<file path="src/rtl/game_pkg.sv">
// Shared types and constants for the StickmanRun game sequencer.
package game_pkg;

   // Game sequencer states
   typedef enum logic [1:0] {
      IDLE  = 2'd0,
      RUN   = 2'd1,
      OVER  = 2'd2,
      ARMED = 2'd3
   } game_state_t;

   localparam logic [7:0] KEY_SPACE = 8'h2C;
   localparam logic [7:0] KEY_NONE  = 8'h00;

   // Four packed BCD digits, [15:12] is the thousands digit
   typedef logic [15:0] bcd4_t;

   // Single BCD digit increment with wrap from 9 to 0
   function automatic logic [3:0] bcd_digit_inc(input logic [3:0] d);
      return (d == 4'd9) ? 4'd0 : d + 4'd1;
   endfunction

endpackage

</file>
<file path="src/rtl/game_controller_if.sv">
// Signal bundle between the game sequencer and the rest of StickmanRun.
interface game_controller_if;
   import game_pkg::*;

   logic        frame_clk;
   logic [7:0]  keycode;
   logic        is_stickman;
   logic        is_obstacle;
   logic        playing;
   logic        game_over;
   bcd4_t       score;
   bcd4_t       high_score;
   logic [3:0]  speed;

   // Sequencer side
   modport master (
      input  frame_clk, keycode, is_stickman, is_obstacle,
      output playing, game_over, score, high_score, speed
   );

   // Surrounding design (video, keyboard, display) side
   modport slave (
      output frame_clk, keycode, is_stickman, is_obstacle,
      input  playing, game_over, score, high_score, speed
   );

endinterface

</file>
<file path="src/rtl/bcd_counter4.sv">
// Four-digit BCD up-counter, saturating at 9999, with a pulse whenever an
// increment rolls the low two digits over to 00.
module bcd_counter4
   import game_pkg::*;
(
   input  logic  Clk,
   input  logic  Reset,
   input  logic  clear,
   input  logic  inc,
   output bcd4_t value,
   output logic  roll100
);

   bcd4_t      value_reg;
   bcd4_t      value_next;
   logic       roll100_reg;
   logic [3:0] is_nine;
   logic       at_max;

   genvar gi;
   generate
      for (gi = 0; gi < 4; gi++) begin : g_digit
         assign is_nine[gi] = (value_reg[4*gi +: 4] == 4'd9);
      end
   endgenerate

   assign at_max = &is_nine;

   // Ripple the decimal carry: a digit steps only when every lower digit is 9
   always_comb begin
      logic carry;
      value_next = value_reg;
      carry      = 1'b1;
      for (int i = 0; i < 4; i++) begin
         if (carry) begin
            value_next[4*i +: 4] = bcd_digit_inc(value_reg[4*i +: 4]);
         end
         carry = carry & is_nine[i];
      end
   end

   // Count register; clear wins over increment, increments stop at 9999
   always_ff @(posedge Clk or posedge Reset) begin
      if (Reset) begin
         value_reg   <= '0;
         roll100_reg <= 1'b0;
      end else if (clear) begin
         value_reg   <= '0;
         roll100_reg <= 1'b0;
      end else if (inc && !at_max) begin
         value_reg   <= value_next;
         roll100_reg <= (value_reg[7:0] == 8'h99);
      end else begin
         roll100_reg <= 1'b0;
      end
   end

   assign value   = value_reg;
   assign roll100 = roll100_reg;

endmodule

</file>
<file path="src/rtl/game_controller.sv">
// StickmanRun game sequencer: state machine, frame tick, collision latch,
// score/high-score keeping and obstacle speed level.
module game_controller
   import game_pkg::*;
#(
   parameter int unsigned FRAMES_PER_POINT = 6,
   parameter int unsigned HOLD_FRAMES      = 60,
   parameter logic [3:0]  SPEED_INIT       = 4'd2,
   parameter logic [3:0]  SPEED_MAX        = 4'd8,
   parameter logic [7:0]  START_KEY        = KEY_SPACE
)
(
   input  logic              Clk,
   input  logic              Reset,
   game_controller_if.master bus
);

   localparam int FW = $clog2(FRAMES_PER_POINT + 1);
   localparam int HW = $clog2(HOLD_FRAMES + 1);
   localparam logic [FW-1:0] FRAME_LAST = FW'(FRAMES_PER_POINT - 1);
   localparam logic [HW-1:0] HOLD_LAST  = HW'(HOLD_FRAMES - 1);

   localparam logic [1:0] ST_IDLE  = IDLE;
   localparam logic [1:0] ST_RUN   = RUN;
   localparam logic [1:0] ST_OVER  = OVER;
   localparam logic [1:0] ST_ARMED = ARMED;

   logic          frame_clk_delayed_reg;
   logic          tick_reg;
   logic [1:0]    state_reg;
   logic          hit_flag_reg;
   logic [FW-1:0] frame_cnt_reg;
   logic [HW-1:0] hold_cnt_reg;
   logic [3:0]    speed_reg;
   bcd4_t         high_score_reg;

   bcd4_t         score_value;
   logic          score_roll100;
   logic          hit_now;
   logic          hit_any;
   logic          start_req;
   logic          in_run;
   logic          score_inc;

   assign in_run    = (state_reg == ST_RUN);
   assign hit_now   = bus.is_stickman & bus.is_obstacle;
   assign hit_any   = hit_flag_reg | hit_now;
   assign start_req = (bus.keycode == START_KEY) &&
                      ((state_reg == ST_IDLE) || (state_reg == ST_ARMED));
   // A collision on the tick freezes the score even if a point was due
   assign score_inc = in_run && tick_reg && !hit_any && (frame_cnt_reg == FRAME_LAST);

   bcd_counter4 u_score (
      .Clk     (Clk),
      .Reset   (Reset),
      .clear   (start_req),
      .inc     (score_inc),
      .value   (score_value),
      .roll100 (score_roll100)
   );

   // One-Clk tick on each rising edge of the frame clock level
   always_ff @(posedge Clk or posedge Reset) begin
      if (Reset) begin
         frame_clk_delayed_reg <= 1'b0;
         tick_reg              <= 1'b0;
      end else begin
         frame_clk_delayed_reg <= bus.frame_clk;
         tick_reg              <= bus.frame_clk & ~frame_clk_delayed_reg;
      end
   end

   // Game FSM with collision latch, frame divider and game-over hold counter
   always_ff @(posedge Clk or posedge Reset) begin
      if (Reset) begin
         state_reg     <= ST_IDLE;
         hit_flag_reg  <= 1'b0;
         frame_cnt_reg <= '0;
         hold_cnt_reg  <= '0;
      end else begin
         case (state_reg)
            ST_IDLE, ST_ARMED: begin
               hit_flag_reg <= 1'b0;
               if (start_req) begin
                  state_reg     <= ST_RUN;
                  frame_cnt_reg <= '0;
               end
            end
            ST_RUN: begin
               if (tick_reg) begin
                  if (hit_any) begin
                     state_reg    <= ST_OVER;
                     hit_flag_reg <= 1'b0;
                     hold_cnt_reg <= '0;
                  end else if (frame_cnt_reg == FRAME_LAST) begin
                     frame_cnt_reg <= '0;
                  end else begin
                     frame_cnt_reg <= frame_cnt_reg + 1'b1;
                  end
               end else if (hit_now) begin
                  hit_flag_reg <= 1'b1;
               end
            end
            ST_OVER: begin
               hit_flag_reg <= 1'b0;
               if (tick_reg) begin
                  if (hold_cnt_reg == HOLD_LAST) begin
                     // Require the start key to be released before re-arming
                     if (bus.keycode == KEY_NONE) begin
                        state_reg <= ST_ARMED;
                     end
                  end else begin
                     hold_cnt_reg <= hold_cnt_reg + 1'b1;
                  end
               end
            end
            default: begin
               state_reg    <= ST_IDLE;
               hit_flag_reg <= 1'b0;
            end
         endcase
      end
   end

   // Speed level: reload at game start, step on every hundred points
   always_ff @(posedge Clk or posedge Reset) begin
      if (Reset) begin
         speed_reg <= SPEED_INIT;
      end else if (start_req) begin
         speed_reg <= SPEED_INIT;
      end else if (score_roll100 && (speed_reg < SPEED_MAX)) begin
         speed_reg <= speed_reg + 4'd1;
      end
   end

   // Best score, captured on the tick that ends a run
   always_ff @(posedge Clk or posedge Reset) begin
      if (Reset) begin
         high_score_reg <= '0;
      end else if (in_run && tick_reg && hit_any && (score_value > high_score_reg)) begin
         high_score_reg <= score_value;
      end
   end

   assign bus.playing    = in_run;
   assign bus.game_over  = (state_reg == ST_OVER) || (state_reg == ST_ARMED);
   assign bus.score      = score_value;
   assign bus.high_score = high_score_reg;
   assign bus.speed      = speed_reg;

endmodule
</file>
<file path="src/flat_wrapper.sv">
// flat-port wrapper written by rule: the top's interface ports become plain ports
module game_controller_flat import game_pkg::*;
#(
   parameter int unsigned FRAMES_PER_POINT = 6,
   parameter int unsigned HOLD_FRAMES      = 60,
   parameter logic [3:0]  SPEED_INIT       = 4'd2,
   parameter logic [3:0]  SPEED_MAX        = 4'd8,
   parameter logic [7:0]  START_KEY        = KEY_SPACE
)
  (Clk, Reset, bus_frame_clk, bus_keycode, bus_is_stickman, bus_is_obstacle, bus_playing, bus_game_over, bus_score, bus_high_score, bus_speed);
  game_controller_if bus_i ();
  input  logic Clk;
  input  logic Reset;
  input wire logic [$bits(bus_i.frame_clk)-1:0] bus_frame_clk;
  input wire logic [$bits(bus_i.keycode)-1:0] bus_keycode;
  input wire logic [$bits(bus_i.is_stickman)-1:0] bus_is_stickman;
  input wire logic [$bits(bus_i.is_obstacle)-1:0] bus_is_obstacle;
  output wire logic [$bits(bus_i.playing)-1:0] bus_playing;
  output wire logic [$bits(bus_i.game_over)-1:0] bus_game_over;
  output wire logic [$bits(bus_i.score)-1:0] bus_score;
  output wire logic [$bits(bus_i.high_score)-1:0] bus_high_score;
  output wire logic [$bits(bus_i.speed)-1:0] bus_speed;
  assign bus_i.frame_clk = bus_frame_clk;
  assign bus_i.keycode = bus_keycode;
  assign bus_i.is_stickman = bus_is_stickman;
  assign bus_i.is_obstacle = bus_is_obstacle;
  assign bus_playing = bus_i.playing;
  assign bus_game_over = bus_i.game_over;
  assign bus_score = bus_i.score;
  assign bus_high_score = bus_i.high_score;
  assign bus_speed = bus_i.speed;
  game_controller #(.FRAMES_PER_POINT(FRAMES_PER_POINT), .HOLD_FRAMES(HOLD_FRAMES), .SPEED_INIT(SPEED_INIT), .SPEED_MAX(SPEED_MAX), .START_KEY(START_KEY)) u_core (.Clk(Clk), .Reset(Reset), .bus(bus_i));
endmodule
</file>
<file path="config.mk">
export PLATFORM = ihp-sg13g2
export DESIGN_NAME = game_controller_flat
export DESIGN_NICKNAME = d
export VERILOG_FILES = /design/src/rtl/game_pkg.sv /design/src/rtl/game_controller_if.sv /design/src/rtl/bcd_counter4.sv /design/src/rtl/game_controller.sv /design/src/flat_wrapper.sv
export SDC_FILE = /design/constraint.sdc
export NUM_CORES = 1
export LEC_CHECK = 0
export BUFFER_PORTS_ARGS = -buffer_cell sg13g2_buf_2
export CAP_MARGIN = 5
export CORE_UTILIZATION = 55
export DETAILED_ROUTE_END_ITERATION = 10
export GPL_ROUTABILITY_DRIVEN = 0
export PLACE_DENSITY_LB_ADDON = 0.1
export SLEW_MARGIN = 20
export SYNTH_ARGS = -nofsm -noshare
export SYNTH_HDL_FRONTEND = slang
export SYNTH_SLANG_ARGS = --single-unit
</file>
<file path="constraint.sdc">
create_clock -name Clk -period 3.4 [get_ports Clk]
set_input_delay 0.51 -clock Clk [delete_from_list [all_inputs] [get_ports Clk]]
set_output_delay 0.51 -clock Clk [all_outputs]
set_load 0.02 [all_outputs]
</file>
==> impl_metrics.toml, run 1 <==
[outcome]
status = "completed"

[floorplanning]
die_h_microns = 132
die_w_microns = 132
core_sq_um = 9120
rows = 25
num_tap_cells = 0
die_area_sq_um = 17500
start_util = 0.570
ios = 51

[detailed_routing]
via_per_inst = 6.08
num_vias = 2305
first_pass_iters = 4
routed_wl_microns = 9040
drt_iter0_drc = 153
wl_per_cell_microns = 23.8
drc = 0
ant_nets = 0

[clock_network]
postCtsSetupBuffers = 0
clock_sinks = 51
htreeDepth = 3
cts_buffer_depth = 2
clock_latency_ps = 240
cts_tree = "done"
cts_hold_buf = 0
cts.reportedPaths.clkPinSlew_ps = 50
cts_buffers = 9
cts_resized = 0
cts-root-buf = "buf_4"

[critical_path]
end_kind = "flop"
cp.required_ps = 3520
arrival_ps = 2000
cpPeakStageDelay_ps = 250
critPathKind = "reg2reg"
cp_max_fo = 7
cp_common_cell = "buf_1"
crit_path_top_delay_cell = "dfrbpq_1"
critPathLaunchType = "flop"
ff2ff_setup_slack_ps = 1520
crit_chain = "buf_1, xor2_1, nor4_2, o21ai_1, nor2_1, o21ai_1, a21oi_2, buf_1, buf_1, mux2_1"

[global_route]
antenna_found_initial = 0
grt_usage = 0.0745
grt_max_degree = 9
grt_pass1_wl_microns = 14500
overflow = 0
grt_pass1_vias = 2357

[logic_synthesis]
ys_seq_elements = 51
avgSynthCellArea_sq_um = 17.0
ys_seq_area_frac = 0.481
netlist_area_sq_um = 5190
postSynthCellCount = 306
synth_warnings = 1
ys_types = 32
synth_nets = 319

[sta]
finalHoldViolCount = 0
fanout_violations = 0
min_period_over_period = 0.552
timing.fmax_mhz = 533
grt_setup_unrepaired = "no"
finalMaxSlewViolations = 0
tns_ps = 0
tightestPinTransition_ps = 345
clock_skew_ps = 6.72
holdWs_ps = 232
setup_violations = 0
min_period_ps = 1880
relSlewSlack = 0.862

[layout]
regArea_sq_um = 2500
drive_gt1_frac = 0.179
multi_input_area_sq_um = 2400
final_nets = 389
fill_cells = 501
areaGrowthSynthToFinish_pct = 11.4
antennaDiodeCount = 0

[placed_design]
hpwl_microns = 6980
portBuffers = 50

[job]
cap_violations = 0

[power]
p_total_mw = 1.12
power.density_nw_per_um2 = 193
power_leakage_nw = 230
irDropWorstVdd_uv = 1330

[hold_path]
min_path_type = "reg2reg"
worst paths after layout:
kind,end,depth (start not counted),start
max,u_core.bus.high_score[14],10,u_core.u_score.value[13]
min,u_core.tick_reg,1,u_core.frame_clk_delayed_reg
max reg2reg,u_core.bus.high_score[14],10,u_core.u_score.value[13]
min reg2reg,u_core.tick_reg,1,u_core.frame_clk_delayed_reg
max in group asynchronous,u_core.u_score.value[5],4,Reset
min in group asynchronous,u_core.u_score.value[10],2,Reset
placed cells by master, fill, tap and decap left out, drive strengths merged, types with 8 or more instances in the layout:
cell type,instances
nor3,8
a21oi,17
buf,80
and2,8
nor4,8
mux2,18
dfrbpq,51
nand3,10
nand2,14
xor2,21
inv,25
nor2,28
o21ai,29
nand4,8
nor2b,13
nand2b,14
cell type report:
cell class / instances / area share
clock buffer: 9 / 0.0226
clock inverter: 5 / 0.00470
inverter: 20 / 0.0207
multi-input combinational: 223 / 0.415
sequential: 51 / 0.432
timing repair buffer: 71 / 0.105
routing by layer:
layer / wire length [microns] / track usage
Metal5: 4 / 0
Metal4: 162 / 0.00108
Metal2: 4850 / 0.194
Metal3: 4020 / 0.113
stage by stage:
stage	setup slack (ps)	util	instances	cell area, sq um
finish	1520	0.635	379	5790
global route	1360	0.635	379	5790
CTS	1530	0.635	379	5790
detailed placement	1390	0.617	365	5630
global placement	1420	0.617	365	5630
floorplan	1790	-	306	5190
power by group:
part / internal, mW / total, mW / switching (mW)
Sequential: 0.824 / 0.841 / 0.0171
Clock: 0.102 / 0.237 / 0.135
Combinational: 0.0175 / 0.0386 / 0.0210
worst max-delay path: cells and delay by family, from the launching register on:
family | cells | cell delay, ps
mux | 1 | 210
buf+inv | 3 | 630
flops | 1 | 250
xor+xnor | 1 | 100
compound gates | 3 | 300
simple gates | 2 | 280
cell usage after synthesis (all sizes together):
library cell	instances	area (sq um)
a221oi	3	43.5
and3	4	50.8
nand3b	1	12.7
and2	8	72.6
nor2b	13	118
nand3	10	90.7
nor4	8	98.0
and4	3	43.5
buf	12	171
xor2	21	305
xnor2	7	102
dfrbpq	51	2500
nand2	14	109
or2	3	27.2
nor3	8	87.1
a22oi	3	32.5
a21o	2	25.4
nor2	28	203
mux2	18	327
a21oi	17	165
nand4	8	87.1
or4	1	14.5
nand2b	14	127
o21ai	29	263
inv	20	120
logic make-up after synthesis:
logic type | synth area share
AO/OA/AOI/OAI | 0.102
XOR/XNOR | 0.0783
buffers and inverters | 0.0559
flip-flops | 0.481
multiplexers | 0.0629
AND/OR/NAND/NOR | 0.220
Power figures use the tool's default switching activity.
==> run 2, diff against run 1 <==
- CORE_UTILIZATION: 55 -> 51
- clock period: 3.4 -> 1.7 ns (I/O delays scaled with it)
==> impl_metrics.toml, run 2 (synthesis gave the netlist of run 1 again) <==
[critical_path]
critPathLaunchType = "flop"
worst-path-stages = 10
crit_end = "u_core.u_score.value[10]"
crit_family = "simple AND/OR/NAND/NOR gates"
cpPeakStageDelay_ps = 260
rr_worst_depth = 10
ff2ff_setup_slack_ps = 190
cp_max_fo = 6
arrival_ps = 1630
r2r-start = "u_core.state_reg[1]"
crit_chain = "inv_4, nand2_2, inv_4, nand2_2, or4_1, nor3_2, buf_1, nand3_1, xor2_1, nor2_1"
reg2reg_to = "u_core.u_score.value[10]"
critPathKind = "reg2reg"
cp.required_ps = 1820
worstPathBufferInverterCount = 3
cp-startpoint = "u_core.state_reg[1]"
crit_path_top_delay_cell = "or4_1"
end_kind = "flop"

[layout]
final_cell_mix = "buf_2, dfrbpq_1, o21ai_1"
layout_commonest_cell = "buf_2"
final_util = 0.593
fill_cells = 542
antennaDiodeCount = 0
drive_gt1_frac = 0.187
multi_input_area_sq_um = 2410
areaGrowthSynthToFinish_pct = 12.7
regArea_sq_um = 2500
final_nets = 395

[sta]
min_period_over_period = 0.888
tns_ps = 0
relSlewSlack = 0.893
fanout_violations = 0
timing.fmax_mhz = 662
setup_violations = 0
finalMaxSlewViolations = 0
grt_setup_unrepaired = "no"
tightestPinTransition_ps = 269
min_period_ps = 1510
finalHoldViolCount = 0
clock_skew_ps = 5.55

[detailed_routing]
ant_nets = 0
wl_per_cell_microns = 23.5
via_per_inst = 6.05
first_pass_iters = 4
routed_wl_microns = 9060
drc = 0
drt_iter0_drc = 154
num_vias = 2328

[clock_network]
clock_latency_ps = 240
cts_buffer_depth = 2
cts.reportedPaths.clkPinSlew_ps = 50
cts_buffers = 9
clock_sinks = 51
cts_hold_buf = 0
postCtsSetupBuffers = 0
cts_tree = "done"
htreeDepth = 3
cts-root-buf = "buf_4"

[floorplanning]
ios = 51
rows = 26
die_w_microns = 136
core_sq_um = 9860
num_tap_cells = 0
die_h_microns = 136
die_area_sq_um = 18500
start_util = 0.527

[power]
irDropWorstVdd_uv = 2680
pwr-share-seq = 0.755
intPower_mw = 1.89
power_frac_comb = 0.036
net-switching-power_mw = 0.338
p_sw_frac = 0.152
power.density_nw_per_um2 = 381
power_leakage_nw = 277
clock_power_share = 0.209

[global_route]
overflow = 0
antenna_found_initial = 0
grt_pass1_wl_microns = 15000
grt_max_degree = 9
grt_usage = 0.0722
grt_pass1_vias = 2443

[placed_design]
hpwl_microns = 7070
portBuffers = 50

[outcome]
status = "completed"

[hold_path]
min_path_type = "in2reg"

[job]
cap_violations = 0
[run 2: cell count changes in the layout (fill, tap and decap cells not counted), sizes merged]
cell,delta
buf,+6
[run 2: per-layer routing]
layer,routed length (microns),up-vias,global-route usage
Metal5,0,-,0
Metal3,3760,36,0.107
Metal1,-,1242,-
Metal4,183,0,0
Metal2,5110,1050,0.192
[run 2: area by class of cell]
class | count | share of cell area
sequential | 51 | 0.427
multi-input combinational | 223 | 0.413
inverter | 20 | 0.0205
timing repair buffer | 77 | 0.113
clock inverter | 5 | 0.00465
clock buffer | 9 | 0.0223
[run 2: how the worst min path moves through the flow]
stage / cells past startpoint / slack [ps] / startpoint / endpoint
after floorplan: 1 / 210 / u_core.frame_clk_delayed_reg / u_core.tick_reg
after global placement: 1 / 220 / u_core.frame_clk_delayed_reg / u_core.tick_reg
after detailed placement: 1 / 230 / u_core.frame_clk_delayed_reg / u_core.tick_reg
after CTS: 1 / 90 / bus_frame_clk / u_core.frame_clk_delayed_reg
after global routing: 1 / 70 / bus_frame_clk / u_core.frame_clk_delayed_reg
final: 1 / 100 / bus_frame_clk / u_core.frame_clk_delayed_reg
[run 2: stage by stage]
step | std cells | power [mW] | setup WS [ps] | cell area, sq um | hold slack (ps)
floorplan | 306 | 1.75 | 297 | 5190 | 214
detailed placement | 371 | 1.78 | 146 | 5680 | 230
global route | 385 | 2.30 | 68.7 | 5850 | 70.1
finish | 385 | 2.23 | 190 | 5850 | 105
global placement | 371 | 1.78 | 132 | 5680 | 224
CTS | 385 | 2.24 | 140 | 5840 | 90.1
[run 2: power by group through the flow]
stage | logic [mW] | registers, mW | clock network [mW]
5_1_grt | 0.0925 | 1.68 | 0.526
2_1_floorplan | 0.0547 | 1.70 | 0
4_1_cts | 0.0812 | 1.68 | 0.481
6_report | 0.0804 | 1.68 | 0.465
3_3_place_gp | 0.0774 | 1.70 | 0
3_5_place_dp | 0.0807 | 1.70 | 0
[run 2: what timing repair did]
action	4_1_cts	5_1_grt
endpoints found under the setup margin	0	2
gates resized for setup	0	1
endpoints found under the hold margin	0	0
==> run 3, diff against run 2 <==
- CORE_UTILIZATION: 51 -> 52
- CTS_BUF_LIST: unset -> sg13g2_buf_4
==> impl_metrics.toml, run 3 (synthesis gave the netlist of run 1 again) <==
[outcome]
status = "completed"

[critical_path]
cp.required_ps = 1830
critPathLaunchType = "flop"
r2r-start = "u_core.state_reg[1]"
critPathKind = "reg2reg"
end_kind = "flop"
cp-startpoint = "u_core.state_reg[1]"
arrival_ps = 1620
ff2ff_setup_slack_ps = 210
cp_max_fo = 8

[floorplanning]
rows = 26
ios = 51
die_area_sq_um = 18200
core_sq_um = 9770
die_w_microns = 135
start_util = 0.532
num_tap_cells = 0
die_h_microns = 135

[detailed_routing]
first_pass_iters = 4
num_vias = 2298
drc = 0
via_per_inst = 5.94
ant_nets = 0
drt_iter0_drc = 192
wl_per_cell_microns = 23.2
routed_wl_microns = 8960

[layout]
final_cell_mix = "buf_2, dfrbpq_1, o21ai_1"
layout_commonest_cell = "buf_2"
final_nets = 397
antennaDiodeCount = 0
final_util = 0.599
fill_cells = 519
final_area_sq_um = 5850
areaGrowthSynthToFinish_pct = 12.6
final_cells = 387
drive_gt1_frac = 0.183

[clock_network]
cts.reportedPaths.clkPinSlew_ps = 50
postCtsSetupBuffers = 0
cts_tree = "done"
htreeDepth = 3
cts_buffer_depth = 2
cts_buffers = 9
cts-root-buf = "buf_4"
clock_sinks = 51
cts_resized = 0
cts_hold_buf = 0
clock_latency_ps = 230

[placed_design]
dp_cells = 373
placed_area_sq_um = 5690
hpwl_microns = 6950
pre_cts_slack_ps = 131
portBuffers = 50

[global_route]
grt_pass1_vias = 2370
grt_usage = 0.0718
grt_max_degree = 9
overflow = 0
grt_pass1_wl_microns = 14800
antenna_found_initial = 0

[sta]
fanout_violations = 0
finalHoldViolCount = 0
min_period_ps = 1490
setup_violations = 0
grt_setup_unrepaired = "no"
fin_ws_ps = 205
tns_ps = 0
tightestPinTransition_ps = 285
min_period_over_period = 0.879
holdWs_ps = 117
finalMaxSlewViolations = 0
timing.fmax_mhz = 669
relSlewSlack = 0.886
clock_skew_ps = 8.08

[hold_path]
hp-start = "bus_frame_clk"
min_path_type = "in2reg"

[power]
p_total_mw = 2.23
irDropWorstVdd_uv = 4220
power_leakage_nw = 273
power.density_nw_per_um2 = 381

[job]
cap_violations = 0
==> run 3: cell count changes in the layout (fill, tap and decap cells not counted), sizes merged <==
cell | before | now
buf | 86 | 88
==> run 3: routing by layer <==
metal / track usage / vias to the layer above / wire [microns]
Metal5: 0 / - / 0
Metal4: 0 / 0 / 193
Metal3: 0.107 / 34 / 3870
Metal2: 0.189 / 1010 / 4900
Metal1: - / 1254 / -
==> run 3: layout make-up <==
type                            count  area, sq um  share of cell area
Clock buffer                        9          131              0.0223
Clock inverter                      5         27.2             0.00465
Inverter                           20          120              0.0205
Multi-Input combinational cell    223         2400               0.411
Sequential cell                    51         2500               0.427
Timing Repair Buffer               79          670               0.114
==> run 3: worst paths after layout <==
check                                                to  depth (start not counted)
max in group asynchronous     u_core.bus.high_score[12]                          4
setup reg to reg                u_core.u_score.value[9]                          9
hold / removal             u_core.frame_clk_delayed_reg                          1
setup / recovery                u_core.u_score.value[9]                          9
hold reg to reg                         u_core.tick_reg                          1
min in group asynchronous           u_core.bus.speed[3]                          2
==> run 3: power by group <==
group / internal, mW / switching (mW) / total [mW]
clock network: 0.204 / 0.260 / 0.464
registers: 1.65 / 0.0332 / 1.68
logic: 0.0367 / 0.0458 / 0.0826
total: 1.89 / 0.339 / 2.23
==> run 3: worst max-delay path, cell delays in order, from the launching register on <==
cell and delay, ps:
dfrbpq_1 230, inv_4 40, nand2_2 110, inv_4 50
nand2_2 60, or4_1 240, nor3_2 250, and2_1 170
mux2_1 160, and2_1 70
